## config.mk

```make
export PLATFORM = asap7
export DESIGN_NAME = seg_mux_driver_flat
export DESIGN_NICKNAME = d
export VERILOG_FILES = /design/src/rtl/seg_pkg.sv /design/src/rtl/seg_mux_driver_if.sv /design/src/rtl/seg_mux_driver_decode.sv /design/src/rtl/seg_mux_driver.sv /design/src/flat_wrapper.sv
export SDC_FILE = /design/constraint.sdc
export NUM_CORES = 1
export LEC_CHECK = 0
export ABC_AREA = 1
export BUFFER_PORTS_ARGS = -buffer_cell BUFx4_ASAP7_75t_R
export CAP_MARGIN = 10
export CORE_AREA = 2 2 17.4 17.6
export CORNER = TC
export DETAILED_ROUTE_END_ITERATION = 8
export DIE_AREA = 0 0 19.4 19.6
export GPL_TIMING_DRIVEN = 0
export PLACE_DENSITY = 0.51
export SETUP_SLACK_MARGIN = 10.0
export SLEW_MARGIN = 20
export SYNTH_ARGS = -nofsm -noshare
export SYNTH_HDL_FRONTEND = slang
export SYNTH_SLANG_ARGS = --single-unit
```

## constraint.sdc

```tcl
# times in ps, capacitances in fF
create_clock -name M_CLOCK -period 440 [get_ports M_CLOCK]
set_input_delay 44 -clock M_CLOCK [delete_from_list [all_inputs] [get_ports M_CLOCK]]
set_output_delay 44 -clock M_CLOCK [all_outputs]
set_load 10 [all_outputs]
```

## src/rtl/seg_pkg.sv

```systemverilog
// seg_pkg -- shared constants for the 7-segment multiplex driver.
// Segment bytes are active-low {dp,g,f,e,d,c,b,a}. A 0 bit lights a segment.
package seg_pkg;

    // Index n holds the pattern for decimal digit n, with dp off.
    localparam logic [9:0][7:0] SEG_DIGIT = {
        8'h90,  // 9
        8'h80,  // 8
        8'hF8,  // 7
        8'h82,  // 6
        8'h92,  // 5
        8'h99,  // 4
        8'hB0,  // 3
        8'hA4,  // 2
        8'hF9,  // 1
        8'hC0   // 0
    };

    localparam logic [7:0] SEG_DASH  = 8'hBF;  // only g lit
    localparam logic [7:0] SEG_BLANK = 8'hFF;  // all segments dark

    // Polarity: digit enables and the colon are active-low.
    localparam logic DIG_OFF = 1'b1;
    localparam logic COL_ON  = 1'b0;
    localparam logic COL_OFF = 1'b1;

endpackage

```

## src/rtl/seg_mux_driver_if.sv

```systemverilog
// seg_mux_driver_if -- load/display bundle for seg_mux_driver.
//   digits_in   : BCD nibbles, nibble i drives digit i (digit 0 rightmost)
//   load        : one-cycle strobe that captures digits_in/colon_in
//   colon_in    : colon request, 1 = lit
//   blink_mask  : per-digit blink enable, used live
//   IO_SSEG     : active-low segments {dp,g..a}
//   IO_SSEGD    : active-low one-hot digit enables
//   IO_SSEG_COL : active-low colon
//   frame_done  : one-cycle pulse when the scan wraps to digit 0
interface seg_mux_driver_if #(
    parameter int NUM_DIGITS = 4
);
    logic [4*NUM_DIGITS-1:0] digits_in;
    logic                    load;
    logic                    colon_in;
    logic [NUM_DIGITS-1:0]   blink_mask;
    logic [7:0]              IO_SSEG;
    logic [NUM_DIGITS-1:0]   IO_SSEGD;
    logic                    IO_SSEG_COL;
    logic                    frame_done;

    modport master (
        output digits_in, load, colon_in, blink_mask,
        input  IO_SSEG, IO_SSEGD, IO_SSEG_COL, frame_done
    );

    modport slave (
        input  digits_in, load, colon_in, blink_mask,
        output IO_SSEG, IO_SSEGD, IO_SSEG_COL, frame_done
    );
endinterface

```

## src/rtl/seg_mux_driver_decode.sv

```systemverilog
// seg7_decode -- combinational BCD nibble to active-low segment byte.
//   i_nibble : 4-bit value; 0-9 decode to digits, 10-15 to a dash
//   o_seg    : active-low {dp,g..a}
module seg7_decode
    import seg_pkg::*;
(
    input  logic [3:0] i_nibble,
    output logic [7:0] o_seg
);
    always_comb begin
        o_seg = SEG_DASH;
        case (i_nibble)
            4'd0: o_seg = SEG_DIGIT[0];
            4'd1: o_seg = SEG_DIGIT[1];
            4'd2: o_seg = SEG_DIGIT[2];
            4'd3: o_seg = SEG_DIGIT[3];
            4'd4: o_seg = SEG_DIGIT[4];
            4'd5: o_seg = SEG_DIGIT[5];
            4'd6: o_seg = SEG_DIGIT[6];
            4'd7: o_seg = SEG_DIGIT[7];
            4'd8: o_seg = SEG_DIGIT[8];
            4'd9: o_seg = SEG_DIGIT[9];
            default: o_seg = SEG_DASH;
        endcase
    end
endmodule

```

## src/rtl/seg_mux_driver.sv

```systemverilog
// seg_mux_driver -- time-multiplexed 7-segment display driver.
// Ports:
//   M_CLOCK : clock, all state on the rising edge
//   M_RESET : synchronous active-high reset
//   bus     : seg_mux_driver_if.slave (data/load in, segment drive out)
// Parameters: NUM_DIGITS (1..8), REFRESH_DIV (>=2) cycles per digit slot,
//             BLINK_DIV (>=2) cycles per blink half-period.
// Build option: define SEG_LEADING_BLANK_EN to blank leading zero digits.
// New data is staged in a pending register and only swapped into the
// displayed (active) register at a scan wrap, so a frame never tears.
module seg_mux_driver
    import seg_pkg::*;
#(
    parameter int NUM_DIGITS  = 4,
    parameter int REFRESH_DIV = 50000,
    parameter int BLINK_DIV   = 25000000
) (
    input  logic              M_CLOCK,
    input  logic              M_RESET,
    seg_mux_driver_if.slave   bus
);
    localparam int IDX_W  = (NUM_DIGITS > 1) ? $clog2(NUM_DIGITS) : 1;
    localparam int SLOT_W = $clog2(REFRESH_DIV);
    localparam int BLK_W  = $clog2(BLINK_DIV);

    if (NUM_DIGITS < 1 || NUM_DIGITS > 8) begin : g_bad_num_digits
        $error("seg_mux_driver: NUM_DIGITS must be 1..8");
    end
    if (REFRESH_DIV < 2) begin : g_bad_refresh_div
        $error("seg_mux_driver: REFRESH_DIV must be >= 2");
    end
    if (BLINK_DIV < 2) begin : g_bad_blink_div
        $error("seg_mux_driver: BLINK_DIV must be >= 2");
    end

    logic [SLOT_W-1:0]           r_slot_cnt;
    logic [IDX_W-1:0]            r_idx;
    logic [BLK_W-1:0]            r_blink_cnt;
    logic                        r_blink_phase;
    logic [NUM_DIGITS-1:0][3:0]  r_act_dig;
    logic                        r_act_col;
    logic [NUM_DIGITS-1:0][3:0]  r_pend_dig;
    logic                        r_pend_col;
    logic                        r_pend_vld;
    logic [7:0]                  r_sseg;
    logic [NUM_DIGITS-1:0]       r_ssegd;
    logic                        r_col;
    logic                        r_frame_done;

    logic [NUM_DIGITS-1:0][3:0]  w_din;
    logic                        w_slot_end;
    logic                        w_wrap;
    logic [3:0]                  w_nib;
    logic [7:0]                  w_dec;
    logic [7:0]                  w_seg_nxt;
    logic [NUM_DIGITS-1:0]       w_onehot;

    assign w_din      = bus.digits_in;
    assign w_slot_end = (r_slot_cnt == SLOT_W'(REFRESH_DIV - 1));
    assign w_wrap     = w_slot_end && (r_idx == IDX_W'(NUM_DIGITS - 1));
    assign w_nib      = r_act_dig[r_idx];
    assign w_onehot   = NUM_DIGITS'(1) << r_idx;

    seg7_decode u_dec (
        .i_nibble (w_nib),
        .o_seg    (w_dec)
    );

`ifdef SEG_LEADING_BLANK_EN
    // A digit blanks when it and every digit above it are zero; digit 0
    // is never considered so a value of 0 still shows a single zero.
    logic [NUM_DIGITS-1:0] w_lead_blank;
    logic                  w_run;
    always_comb begin
        w_lead_blank = '0;
        w_run        = 1'b1;
        for (int i = NUM_DIGITS - 1; i >= 1; i--) begin
            w_run           = w_run && (r_act_dig[i] == 4'd0);
            w_lead_blank[i] = w_run;
        end
    end
`endif

    // Blink only darkens segments; the enable keeps its normal timing.
    always_comb begin
        w_seg_nxt = w_dec;
`ifdef SEG_LEADING_BLANK_EN
        if (w_lead_blank[r_idx]) w_seg_nxt = SEG_BLANK;
`endif
        if (r_blink_phase && bus.blink_mask[r_idx]) w_seg_nxt = SEG_BLANK;
    end

    always_ff @(posedge M_CLOCK) begin
        if (M_RESET) begin
            r_slot_cnt    <= '0;
            r_idx         <= '0;
            r_blink_cnt   <= '0;
            r_blink_phase <= 1'b0;
            r_act_dig     <= '0;
            r_act_col     <= 1'b0;
            r_pend_dig    <= '0;
            r_pend_col    <= 1'b0;
            r_pend_vld    <= 1'b0;
            r_sseg        <= SEG_BLANK;
            r_ssegd       <= {NUM_DIGITS{DIG_OFF}};
            r_col         <= COL_OFF;
            r_frame_done  <= 1'b0;
        end else begin
            if (w_slot_end) begin
                r_slot_cnt <= '0;
                r_idx      <= w_wrap ? '0 : r_idx + IDX_W'(1);
            end else begin
                r_slot_cnt <= r_slot_cnt + SLOT_W'(1);
            end
            r_frame_done <= w_wrap;

            if (r_blink_cnt == BLK_W'(BLINK_DIV - 1)) begin
                r_blink_cnt   <= '0;
                r_blink_phase <= ~r_blink_phase;
            end else begin
                r_blink_cnt <= r_blink_cnt + BLK_W'(1);
            end

            // A load landing on the wrap cycle bypasses pending entirely.
            if (w_wrap) begin
                if (bus.load) begin
                    r_act_dig <= w_din;
                    r_act_col <= bus.colon_in;
                end else if (r_pend_vld) begin
                    r_act_dig <= r_pend_dig;
                    r_act_col <= r_pend_col;
                end
                r_pend_vld <= 1'b0;
            end else if (bus.load) begin
                r_pend_dig <= w_din;
                r_pend_col <= bus.colon_in;
                r_pend_vld <= 1'b1;
            end

            // Slot cycle 0 keeps every digit off to hide segment ghosting.
            r_sseg  <= w_seg_nxt;
            r_ssegd <= (r_slot_cnt == '0) ? {NUM_DIGITS{DIG_OFF}} : ~w_onehot;
            r_col   <= r_act_col ? COL_ON : COL_OFF;
        end
    end

    assign bus.IO_SSEG     = r_sseg;
    assign bus.IO_SSEGD    = r_ssegd;
    assign bus.IO_SSEG_COL = r_col;
    assign bus.frame_done  = r_frame_done;

endmodule

```

## src/flat_wrapper.sv

```systemverilog
// flat-port wrapper written by rule: the top's interface ports become plain ports
module seg_mux_driver_flat import seg_pkg::*;
#(
    parameter int NUM_DIGITS  = 4,
    parameter int REFRESH_DIV = 50000,
    parameter int BLINK_DIV   = 25000000
)
  (M_CLOCK, M_RESET, bus_digits_in, bus_load, bus_colon_in, bus_blink_mask, bus_IO_SSEG, bus_IO_SSEGD, bus_IO_SSEG_COL, bus_frame_done);
  seg_mux_driver_if #(.NUM_DIGITS(NUM_DIGITS)) bus_i ();
  input  logic M_CLOCK;
  input  logic M_RESET;
  input wire logic [$bits(bus_i.digits_in)-1:0] bus_digits_in;
  input wire logic [$bits(bus_i.load)-1:0] bus_load;
  input wire logic [$bits(bus_i.colon_in)-1:0] bus_colon_in;
  input wire logic [$bits(bus_i.blink_mask)-1:0] bus_blink_mask;
  output wire logic [$bits(bus_i.IO_SSEG)-1:0] bus_IO_SSEG;
  output wire logic [$bits(bus_i.IO_SSEGD)-1:0] bus_IO_SSEGD;
  output wire logic [$bits(bus_i.IO_SSEG_COL)-1:0] bus_IO_SSEG_COL;
  output wire logic [$bits(bus_i.frame_done)-1:0] bus_frame_done;
  assign bus_i.digits_in = bus_digits_in;
  assign bus_i.load = bus_load;
  assign bus_i.colon_in = bus_colon_in;
  assign bus_i.blink_mask = bus_blink_mask;
  assign bus_IO_SSEG = bus_i.IO_SSEG;
  assign bus_IO_SSEGD = bus_i.IO_SSEGD;
  assign bus_IO_SSEG_COL = bus_i.IO_SSEG_COL;
  assign bus_frame_done = bus_i.frame_done;
  seg_mux_driver #(.NUM_DIGITS(NUM_DIGITS), .REFRESH_DIV(REFRESH_DIV), .BLINK_DIV(BLINK_DIV)) u_core (.M_CLOCK(M_CLOCK), .M_RESET(M_RESET), .bus(bus_i));
endmodule
```

## Word-level counts from Yosys, hierarchy flattened

Memories as Yosys holds them, arrays and structs flattened. A register that Yosys moved wholly into a read port is not among the register bits.
Index checks and enable logic that the tools add are counted.

- Memories kept: 1
- Memory bits (read-only): 112
- Input port bits: 24
- Register bits after elaboration: 93
- Word-level logic and storage cells: 52
- Output and inout port bits: 14

Memories:

| name | depth | width | read ports | clocked after Yosys merged registers in | wr ports | RTL line | source |
|---|---|---|---|---|---|---|---|
| (no name shown) | 16 | 7 | 1 | 1 | 0 | seg_mux_driver_decode.sv:12 | `case (i_nibble)` |

- Reduce and logical (&&, ||, !) cells: 11
- Bitwise gates (word level): 3
- Mux-type cells: 10
- Eq/ne operators: 3
- $add $sub $neg: 3
- Shifts and indexed selects: 1
- $lt $le $gt $ge: 1

Operator list:

| kind | number |
|---|---|
| $mux 16 | 2 |
| $add 25x1->25 const B | 1 |
| $eq 25x25->1 const B | 1 |
| $add 16x1->16 const B | 1 |
| $eq 16x16->1 const B | 1 |
| $logic_not 16->1 | 1 |
| $reduce_or 2->1 | 5 |
| $bmux 4 s2 | 1 |
| $mux 1 | 4 |
| $mux 4 | 1 |
| $not 4->4 | 1 |
| $reduce_and 2->1 | 2 |
| $shl 1x2->4 const A | 1 |
| $lt 2x3->1 const B | 1 |
| $add 2x1->2 const B | 1 |
| $bmux 1 s2 | 1 |
| $eq 2x2->1 const B | 1 |
| $logic_and 1x1->1 | 2 |
| $mux 2 | 1 |
| $not 1->1 | 2 |
| $reduce_bool 2->1 | 1 |

## Logic depth before layout (Yosys ltp)

Gate-level depths: netlist of run 1.

- Depth after elaboration: 4
- Depth in mapped cells: 10
- Mapped depth without buffers: 9

## Modules after synthesis

From an unflattened synthesis of run 1, not the netlist that was laid out.

- Cell total of the unflattened synthesis: 597
- Area, all modules: 76.151 um^2

By module, submodules not included:

| module | instances | area each (um^2) | cells each | seq. area each (um^2) |
|---|---|---|---|---|
| seg_mux_driver | 1 | 73.308 | 570 | 27.119 |
| seg7_decode | 1 | 2.843 | 27 | 0.000 |

## Worst setup path before layout of run 1

No wires, ideal clock.

- Kind: register to register
- From: register u_core.r_slot_cnt[0]
- To: register u_core.r_pend_dig[10] (netlist bit)
- Cell stages (with the launch flop): 10
- Setup time: 21.5 ps
- Slack: 151.3 ps
- Data arrival time: 267.2 ps
- Period minus slack after synthesis: 288.7 ps
- Required time: 418.5 ps
- Cell sequence: DFFHQNx1 NOR2x2 NAND2x2 NOR2x2 INVx4 NOR2x2 AOI21x1 BUFx6f NAND2x1 AOI21x1

- Longest elaborated chain between the ends: 4

Ends and longest elaborated chain:

| item | RTL line | source |
|---|---|---|
| start, declared | seg_mux_driver.sv:36 | `logic [SLOT_W-1:0] r_slot_cnt;` |
| start signal, assigned | seg_mux_driver.sv:113 | `r_slot_cnt <= r_slot_cnt + SLOT_W'(1);` |
| $eq 16x16->1 | seg_mux_driver.sv:59 | `assign w_slot_end = (r_slot_cnt == SLOT_W'(REFRESH_DIV - 1));` |
| $logic_and 1x1->1 | seg_mux_driver.sv:60 | `assign w_wrap = w_slot_end && (r_idx == IDX_W'(NUM_DIGITS - 1));` |
| $not 1->1 (no line) | n/a |  |
| $reduce_and 2->1 (no line) | n/a |  |
| end signal, assigned | seg_mux_driver.sv:135 | `r_pend_dig <= w_din;` |
| end, declared | seg_mux_driver.sv:42 | `logic [NUM_DIGITS-1:0][3:0] r_pend_dig;` |

Every way passes these cells.
A chain may end at the register's enable or synchronous reset.

## Worst setup path after layout of run 1

- From: register u_core.r_slot_cnt[0]
- To: register u_core.r_pend_dig[6] (netlist bit)

The elaborated chain is that of the path after synthesis.

==> run metrics, run 1 <==
Final setup viols=0; status=completed; Logic pwr share=approximately 11%; ANT cells=0; Hold Path Class=input pin to register; Starting Density=between 30% and 40%; TritonCTS clock tree=built; # port buffers=35; Sink Count=92; I/O pins=38; Syn Nets=638; DR WL/cell=1.71 um; Post-synth ARST share=0%; drt initial violations=a little over 40; max-cap check violation count=0; synth unique cells=33; Slew Viols, Final=0; Final Power=~0.47 mW; Critical Path RT=494 ps; Final Core Density=a little under two fifths; sw frac=27.7%; share of post-route cells with drive strength above 1=21.7%; die width=19.4 um; PnR worst setup slack=122 ps; CORE AREA=236 um^2; RSZ-0062 raised after global routing=no; dpl ws=121 ps; M2 Track Usage GR=10.5%; number of synthesized register bits=92; register area share after synthesis=34.9%; Final #Nets=a little under 700; Congestion Overflow GR=0; GP Congestion=0.541; WP data arrival=around 370 ps; total CTS buffers=9; total number of vias=about 4,700; Syn Area/Cell=0.125 um^2; H-tree levels=3; global routing usage on M3=8.45%; area delta synth->final=12.8%; Die Area=~380 um^2; global route hottest layer=M2; Psw=between 0.1 and 0.15 mW; slowest CP cell=DFFHQNx1; global-route M4 utilization=around 1.5%; Final Cycle Share=roughly 72%; Total Wirelength=between 1 and 1.5 mm; first drt pass iteration count=3; GR Util All Layers=4.44%; # rows=57; PD cells=5420 nW/um^2; Slew HR=a little under two thirds; synthesized area=between 70 and 80 um^2; via count of the first global-routing pass=between 4,000 and 5,000; post-DP HPWL=approximately 1.1 mm; Setup crit end kind=register; fin crit period=318 ps; clock root buffer=BUFx4; internal power=0.339 mW; worst-case clock buffer depth=2; Max VDD drop=about 0.0017 V; Die Ht=about 20 um; startpoint types=register; post-route ant nets=0; leakage=73.7 nW; Clock Skew=6.55 ps; Worst-Margin Slew=about 120 ps; Cells after Synth=614; Flop pwr share=54.0%; post-CTS setup buffers=0; yosys warns=2; worst-path fanout max=10; fmax=3140 MHz; first-pass GRT wire length=2.24 mm; CP peak stage delay=68 ps; largest net degree at the start of global routing=17; clock network fraction of design power=between 30% and 40%; most used cell, CP=NOR2x2; Hold Violations, Final=0; Primary FF master, synth=DFFHQNx1; cell breakdown of the critical path=NOR2x2 > NAND2x2 > NOR2x2 > INVx4 > NOR2x2 > AOI21x1 > BUFx6f > NAND2x1 > AOI21x1; clk slew on worst S/H paths=30 ps; DRC viols=0; worst-skew pair later-pin latency=69 ps; setup tns final=0 ps; CP Class=register to register; via density per instance=slightly below 6
[placed cells by master (no fill, tap or decap), types with 5 or more instances in the layout]
master    netlist  final
XNOR2x2         9      9
AOI21x1        45     45
INVx1          85     85
OAI21x1        46     46
BUFx2          16     28
AND4x1          9      9
AO21x1         24     24
NAND2x1        73     73
BUFx4           0     44
DFFHQNx1       92     92
AND2x2         14     14
AND3x1         14     14
NOR2x1         92     92
OR3x1           5      5
NAND3x1        33     33
XOR2x2         16     16
[state kept, by name, summed over array words and instances (netlist names)]
register,flops
u_core.r_idx,2
u_core.r_blink_phase,1
u_core.r_pend_vld,1
u_core.bus.IO_SSEG_COL,1
u_core.r_pend_dig,16
u_core.r_pend_col,1
u_core.r_slot_cnt,16
u_core.r_blink_cnt,25
u_core.r_act_dig,16
u_core.r_act_col,1
u_core.bus.IO_SSEGD,4
u_core.bus.frame_done,1
u_core.bus.IO_SSEG,7
[routing by layer]
metal	wire [um]	up-vias
M2	629	2471
M4	69	27
M1	-	2046
M3	618	112
M6	0	0
M5	35	0
M7	0	-
[repair_timing]
| item | CTS | global route |
|---|---|---|
| hold buffers | 0 | 11 |
| resized for setup | 0 | 0 |
| endpoints found under the hold margin | 0 | 11 |
| setup endpoints to repair | 0 | 0 |
[Yosys cell counts (5+ instances only)]
cell	n	area, um^2
BUFx2	16	1.17
INVx1	85	3.72
OAI21x1	46	5.37
XOR2x2	16	2.57
XNOR2x2	9	1.44
OR3x1	5	0.437
AND4x1	9	0.919
AO21x1	24	2.10
AOI21x1	45	5.25
AND2x2	14	1.22
NAND2x1	73	6.39
DFFHQNx1	92	26.8
NAND3x1	33	5.29
NOR2x1	92	8.05
AND3x1	14	1.22
[worst max-delay path, delay by kind of cell, from the launching register on]
family | cells | cell delay [ps]
AND/OR/NAND/NOR | 5 | 111
AO/OA/AOI/OAI | 2 | 62
flip-flops | 1 | 68
buffers and inverters | 2 | 59
[per-stage QoR]
stage          cell area, um^2  hold slack (ps)  instances
4_1_cts                   85.9            0.226        779
3_3_place_gp              83.7             62.4        763
6_report                  86.7             4.94        790
3_5_place_dp              83.7             62.6        763
5_1_grt                   86.7            0.726        790
2_1_floorplan             76.9             53.2        614
[cells by family after synthesis]
family	count (synthesis)	share of synthesized area, %
and+or+nand+nor	255	33.5
AOI/OAI and AO/OA	123	17.9
buffers and inverters	118	8.44
DFF	92	34.9
xor gates and xnor gates	25	5.22
other	1	0.0569
[worst paths after layout]
| kind | from | to | slack [ps] | cells after the start |
|---|---|---|---|---|
| worst min register to register | u_core.r_act_col$_SDFFE_PP0P_ | u_core.bus.IO_SSEG_COL$_SDFF_PP1_ | 58 | 2 |
| worst max register to register | u_core.r_slot_cnt[0]$_SDFF_PP0_ | u_core.r_pend_dig[6]$_SDFFE_PP0P_ | 122 | 9 |
| worst min-delay path | bus_digits_in[0] | u_core.r_pend_dig[0]$_SDFFE_PP0P_ | 5 | 3 |
| worst max-delay path | u_core.r_slot_cnt[0]$_SDFF_PP0_ | u_core.r_pend_dig[6]$_SDFFE_PP0P_ | 122 | 9 |
[power groups by stage]
stage	registers, mW	clock network [mW]	logic, mW
2_1_floorplan	0.264	0	0.0388
3_3_place_gp	0.264	0	0.0513
3_5_place_dp	0.264	0	0.0517
4_1_cts	0.254	0.167	0.0517
5_1_grt	0.254	0.174	0.0555
6_report	0.254	0.163	0.0526
[area by class of cell]
type,instances,area [um^2]
clock inverters,5,0.700
well taps,114,3.32
tie cells,1,0.0437
flip-flops and latches,92,26.8
repair buffers,46,4.37
clock buffers,11,1.43
inverters,92,4.18
multi-input cells,403,43.5
plain buffers,26,2.30
fillers,1173,149
Note: power is estimated with default switching activity, not from simulation.
==> inputs of run 2 (changes only) <==
PLACE_DENSITY = 0.53   (was 0.51)
clock period = 260 ps   (was 440 ps; I/O delays follow)
==> run 2 against run 1 <==
Hold slack better by 1.4 ps. Count of clock-buffer cells in the layout is 1 higher. Maximum frequency is 23% higher. Clock power is 52% higher. Critical endpoint is now u_core.r_pend_dig[9]$_SDFFE_PP0P_. Largest power group unchanged.
==> run metrics, run 2 (synthesis gave the netlist of run 1 again) <==
Hold Path Class=input pin to register; PD cells=7780 nW/um^2 (+44%); filler instances=1,173 (unchanged); Logic pwr share=13.9% (+2.7 points); worst-path fanout max=5 (-5); Clock Skew=5.34 ps (-1.22 ps); Slew HR=79.0% (+16 points); area delta synth->final=31.4%; I/O pins=38 (unchanged); Die Area=380 um^2 (unchanged); DRC viols=0 (unchanged); max reg flops=25 (unchanged); die width=19.4 um (unchanged); Psw=0.224 mW (+72%); Slew Viols, Final=0 (unchanged); Flop pwr share=54.5% (+0.5 points); CP Class=register to register; H-tree levels=3 (unchanged); # rows=57 (unchanged); fin crit period=258 ps (-60.0 ps); internal power=0.562 mW (+66%); DR WL/cell=1.69 um (-1.1%); Critical Path RT=313 ps (-181 ps); CORE AREA=236 um^2 (unchanged); via density per instance=5.83 (-1.0%); M2 WL=688 um (+9.4%); Cell Area, Placed=84.7 um^2 (+1.1%); most flop-heavy register=u_core.r_blink_cnt; total number of vias=5,279 (+13%); via count of the first global-routing pass=5,107 (+11%); sw frac=28.5% (+0.76 points); Reg2Reg Launch Point=u_core.r_slot_cnt[8]$_SDFF_PP0_; clock network fraction of design power=31.6% (-3.2 points); M3 wire length=752 um (+22%); commonest non-fill, non-tap cells in the layout=DFFHQNx1, NOR2x1, INVx1; GR Util All Layers=4.87% (+0.44 points); Final Cycle Share=99.3% (+27 points); first-pass GRT wire length=2.47 mm (+10%); clock root buffer=BUFx4; Worst-Margin Slew=67.3 ps (-49.8 ps); drt initial violations=105 (+160%); Starting Density=32.6% (unchanged); ANT cells=0 (unchanged); Hold Crit Start=M_RESET; startpoint types=register; total CTS buffers=9 (unchanged); worst-case clock buffer depth=2 (unchanged); Min-Delay Path Depth=4 (+1); Final setup viols=0 (unchanged); setup tns final=0 ps (unchanged); RSZ-0062 raised after global routing=yes; share of post-route cells with drive strength above 1=39.3% (+18 points); max-cap check violation count=0 (unchanged); first drt pass iteration count=3 (unchanged); # port buffers=35 (unchanged); post-DP HPWL=1.06 mm (-1.0%); Die Ht=19.6 um (unchanged); post-route ant nets=0 (unchanged); clk slew on worst S/H paths=29 ps (about the same); Congestion Overflow GR=0 (unchanged); reg2reg path depth=9 (unchanged); M4 WL=67 um (-2.9%); leakage=101 nW (+37%); Setup crit end kind=register; GP Congestion=0.540 (-0.31%); commonest non-fill, non-tap cell in the layout=DFFHQNx1; Sink Count=92 (unchanged); Hold Violations, Final=0 (unchanged); placed cell count=763 (unchanged); fmax=3870 MHz (+23%); WP data arrival=311 ps (-61 ps); worst-skew pair later-pin latency=67 ps (-2 ps); status=completed; TritonCTS clock tree=built; crit path from=u_core.r_slot_cnt[8]$_SDFF_PP0_; Final Hold Slack=6.37 ps (+1.43 ps); Total Wirelength=1.53 mm (+13%); Final #Nets=810 (+17%); post-layout instance area=101 um^2 (+16%); largest net degree at the start of global routing=16 (-1); Max VDD drop=0.00273 V (+64%); Finished Layout Cells=905 (+15%)
## run 2: path summary, 6_finish.rpt
path	slack, ps	end
worst max-delay path	2	u_core.r_pend_dig[9]$_SDFFE_PP0P_
worst min-delay path	6	u_core.r_slot_cnt[4]$_SDFF_PP0_
worst max register to register	2	u_core.r_pend_dig[9]$_SDFFE_PP0P_
worst min register to register	59	u_core.bus.IO_SSEG_COL$_SDFF_PP1_
## run 2: area by class of cell
class	count	area, um^2	area share, %
multi-input combinational	404	46.9	46.4
sequential	92	26.8	26.6
timing repair buffer	160	15.2	15.0
inverter	92	4.34	4.30
tap	114	3.32	3.29
buffer	26	2.70	2.67
clock buffer	12	1.27	1.26
clock inverter	4	0.379	0.375
tie	1	0.0437	0.0433
## run 2: routing by layer
layer	GRT usage (%)	part of all wire [%]	vias to the layer above
M7	0	0	-
M6	0	0	0
M5	1.09	1.6	0
M4	1.28	4.4	19
M3	9.67	49	124
M2	11.6	45	2866
M1	-	-	2270
## run 2: through the flow
step | power [mW] | util [%] | worst slack [ps]
detailed placement | 0.535 | 35.9 | -56.7
CTS | 0.788 | 40.6 | -4.13
finish | 0.786 | 42.8 | 1.92
global placement | 0.534 | 35.9 | -56.2
floorplan | 0.513 | - | -27.8
global route | 0.810 | 42.8 | -8.86
## run 2: power by group through the flow
stage,Clock (mW),Combinational (mW),Sequential (mW)
after global routing,0.267,0.114,0.429
after global placement,0,0.0873,0.447
after floorplan,0,0.0663,0.447
after detailed placement,0,0.0878,0.447
after CTS,0.253,0.106,0.429
final,0.248,0.109,0.429
## run 2: timing repair
item                                    in CTS  in global routing
endpoints found under the hold margin       18                  0
endpoints found under the setup margin      66                 73
pin swaps                                   53                 40
hold buffers                                35                  0
setup buffers                               47                 35
gates cloned                                 8                  1
gates resized for setup                     38                 37
## run 2: critical path: stages (launching register included)
cell and delay, ps:
DFFHQNx1 62, INVx2 14, NAND2x1 15, NOR2x1 21
NAND3x2 28, NOR2x2 15, AOI21x1 27, BUFx3 35
NAND2x1 13, AOI21x1 12
==> inputs of run 3 (changes only) <==
ABC_AREA = default   (was 1)
CORE_AREA = 2 2 16.1 16.3   (was 2 2 17.4 17.6)
DIE_AREA = 0 0 18.1 18.3   (was 0 0 19.4 19.6)
REMOVE_ABC_BUFFERS = 1   (was default)
==> run 3 against run 2 <==
The run now ends with setup timing unresolved. Global-route usage is 0.34 points lower. Count of clock-buffer cells in the layout fell by 2. Synthesized cell count down 22%. Synthesized area is 16% lower. Wire length decreased by 15%. Sequential power hardly changed. Power shrank 3.5%. Final cell count is 24% lower. Critical endpoint is now u_core.r_blink_cnt[13]$_SDFF_PP0_. Largest power group unchanged.
==> run metrics, run 3 <==
leakage=81.7 nW (-19%); Clock Skew=4.61 ps (-0.723 ps); setup tns final=-881 ps (-881 ps); GR Util All Layers=4.53% (-0.34 points); Congestion Overflow GR=0 (unchanged); Die Ht=18.3 um (-6.6%); Final setup viols=62 (+62); crit path from=u_core.r_blink_cnt[4]$_SDFF_PP0_; clk slew on worst S/H paths=30 ps (about the same); Final #Nets=606 (-25%); CORE AREA=197 um^2 (-16%); Worst R2R Setup Slack=-37 ps (-39 ps); synth unique cells=32 (-3.0%); PnR worst setup slack=-37.2 ps (-39.1 ps); first-pass GRT wire length=2.01 mm (-19%); M3 wire length=588 um (-22%); area delta synth->final=24.2%; Final Core Density=40.5% (-2.3 points); die width=18.1 um (-6.7%); PD cells=9510 nW/um^2 (+22%); simple-gate share of the synthesized area=32.1% (-1.3 points); H-tree levels=3 (unchanged); # rows=52 (-8.8%); Sink Count=92 (unchanged); Syn Area/Cell=0.134 um^2 (+6.9%); register area share after synthesis=41.8% (+6.9 points); max-cap check violation count=0 (unchanged); Primary FF master, synth=DFFHQNx1; RSZ-0062 raised after global routing=yes; filler instances=935 (-20%); largest family of logic cells by synthesized area=simple AND/OR/NAND/NOR gates; fmax=3360 MHz (-13%); Final Cycle Share=114% (+15 points); drt initial violations=57 (-46%); failing checks=setup timing; share of post-route cells with drive strength above 1=41.6% (+2.2 points); area fraction of the dominant cell type after synthesis=41.8% (+6.9 points); total number of vias=4,589 (-13%); post-route ant nets=0 (unchanged); DRC viols=0 (unchanged); worst-path fanout max=5 (unchanged); area leader, netlist=DFFHQNx1; share of synthesized cell area in full adder, half adder and majority cells=0% (unchanged); via density per instance=6.64 (+14%); Cells after Synth=480 (-22%); yosys warns=2 (unchanged); startpoint types=register; Total Wirelength=1.30 mm (-15%); most flop-heavy register=u_core.r_blink_cnt; max reg flops=25 (unchanged); WP data arrival=353 ps (+42 ps); synthesized area=64.2 um^2 (-16%); Worst-Margin Slew=129 ps (+62.1 ps); Slew HR=59.6% (-19 points); Post-synth top cells=DFFHQNx1, NAND2x1, AO21x1; M4 WL=67 um (unchanged); status=finished, violations left; top post-synthesis cells by area=DFFHQNx1, NAND2x1, AO21x1; CP Class=register to register; GP Congestion=0.540 (+0.13%); Reg2Reg Launch Point=u_core.r_blink_cnt[4]$_SDFF_PP0_; Hold Path Class=input pin to register; Die Area=331 um^2 (-13%); M2 WL=606 um (-12%); Max VDD drop=0.00256 V (-6.4%); total CTS buffers=9 (unchanged); Compound-Gate Fraction of Synth Area=17.4% (-0.51 points); post-DP HPWL=778 um (-27%); ANT cells=0 (unchanged); # port buffers=36 (+2.9%); Slew Viols, Final=0 (unchanged); Setup crit end kind=register; Hold Crit Start=M_RESET; commonest non-fill, non-tap cell in the layout=DFFHQNx1; largest net degree at the start of global routing=34 (+18); clock root buffer=BUFx4; commonest non-fill, non-tap cells in the layout=DFFHQNx1, NAND2x1, BUFx4; DR WL/cell=1.88 um (+11%); worst-case clock buffer depth=2 (unchanged); xor/xnor share of the synthesized area=3.25% (-2.0 points); Hold Violations, Final=0 (unchanged); Critical Path RT=316 ps (+3 ps); fin crit period=297 ps (+39.1 ps); via count of the first global-routing pass=4,144 (-19%); Post-synth ARST share=0% (unchanged); I/O pins=38 (unchanged); Starting Density=32.6% (about the same); number of synthesized register bits=92 (unchanged); worst-skew pair later-pin latency=67 ps (about the same); TritonCTS clock tree=built; top-count cell post-synth=DFFHQNx1; first drt pass iteration count=3 (unchanged)
==> run 3: changes by cell type in the layout (fill, tap and decap cells not counted), sizes merged, moves of 10 or more <==
cell and delta:
AND3 +38, AO21 +20, AOI21 -44, BUF -72, INV -67, NAND2 -28, NAND3 -31, NOR2 -57
OA211 +26, OAI21 -34, OR2 +10, OR3 +22, OR4 +16
==> run 3: report_power, final <==
part	internal [mW]	total, mW	leakage (nW)	switching (mW)
combinational	0.0454	0.0875	59.3	0.0420
sequential	0.425	0.431	20.5	0.00652
clock	0.0829	0.240	1.89	0.157
total	0.553	0.759	81.7	0.206
==> run 3: cell type report <==
class                      instances  area (um^2)  area share, %
clock buffer                      10         1.04           1.30
clock inverter                     6        0.773          0.969
inverter                          24         1.12           1.41
multi-input combinational        338         35.3           44.3
sequential                        92         26.9           33.7
tap                              104         3.03           3.80
tie                                1       0.0437         0.0549
timing repair buffer             116         11.5           14.5
==> run 3: cells by family after synthesis <==
logic type      after synthesis
compound gates               98
flops                        92
buf+inv                      54
simple gates                222
other cells                   1
xor+xnor                     13
==> run 3: metrics by stage <==
step | total power, mW | hold WS, ps | area [um^2] | std cells | setup slack [ps]
6_report | 0.759 | 9.74 | 79.7 | 691 | -37.2
2_1_floorplan | 0.495 | 20.7 | 61.8 | 450 | -89.3
4_1_cts | 0.763 | 7.93 | 77.4 | 672 | -46.3
5_1_grt | 0.781 | 5.95 | 79.7 | 691 | -43.7
3_3_place_gp | 0.518 | 59.9 | 68.5 | 590 | -132
3_5_place_dp | 0.520 | 59.6 | 68.8 | 591 | -136
==> run 3: worst paths after layout <==
kind         depth (start not counted)                                 to
max                                  5  u_core.r_blink_cnt[13]$_SDFF_PP0_
max reg2reg                          5  u_core.r_blink_cnt[13]$_SDFF_PP0_
min reg2reg                          1  u_core.bus.IO_SSEG_COL$_SDFF_PP1_
min                                  3       u_core.r_idx[1]$_SDFFE_PP0P_
==> run 3: routing by layer <==
layer / part of all wire, % / track usage (%) / vias to the layer above
M1: - / - / 1871
M2: 47 / 11.2 / 2534
M3: 45 / 8.24 / 161
M4: 5.2 / 1.31 / 23
M5: 2.7 / 1.42 / 0
M6: 0 / 0 / 0
M7: 0 / 0 / -
==> run 3: repair_timing <==
| action | 4_1_cts | 5_1_grt |
|---|---|---|
| pin swaps | 35 | 17 |
| hold buffers | 18 | 0 |
| gates cloned | 6 | 4 |
| hold endpoints to repair | 18 | 0 |
| resized for setup | 27 | 15 |
| setup endpoints to repair | 82 | 75 |
| setup buffers | 41 | 15 |
==> run 3: worst max-delay path, cell delays in order (launching register included) <==
cell      delay (ps)
DFFHQNx1          59
OR5x1             62
OR4x1             56
OR4x1             52
XOR2x2            39
AND2x4            18
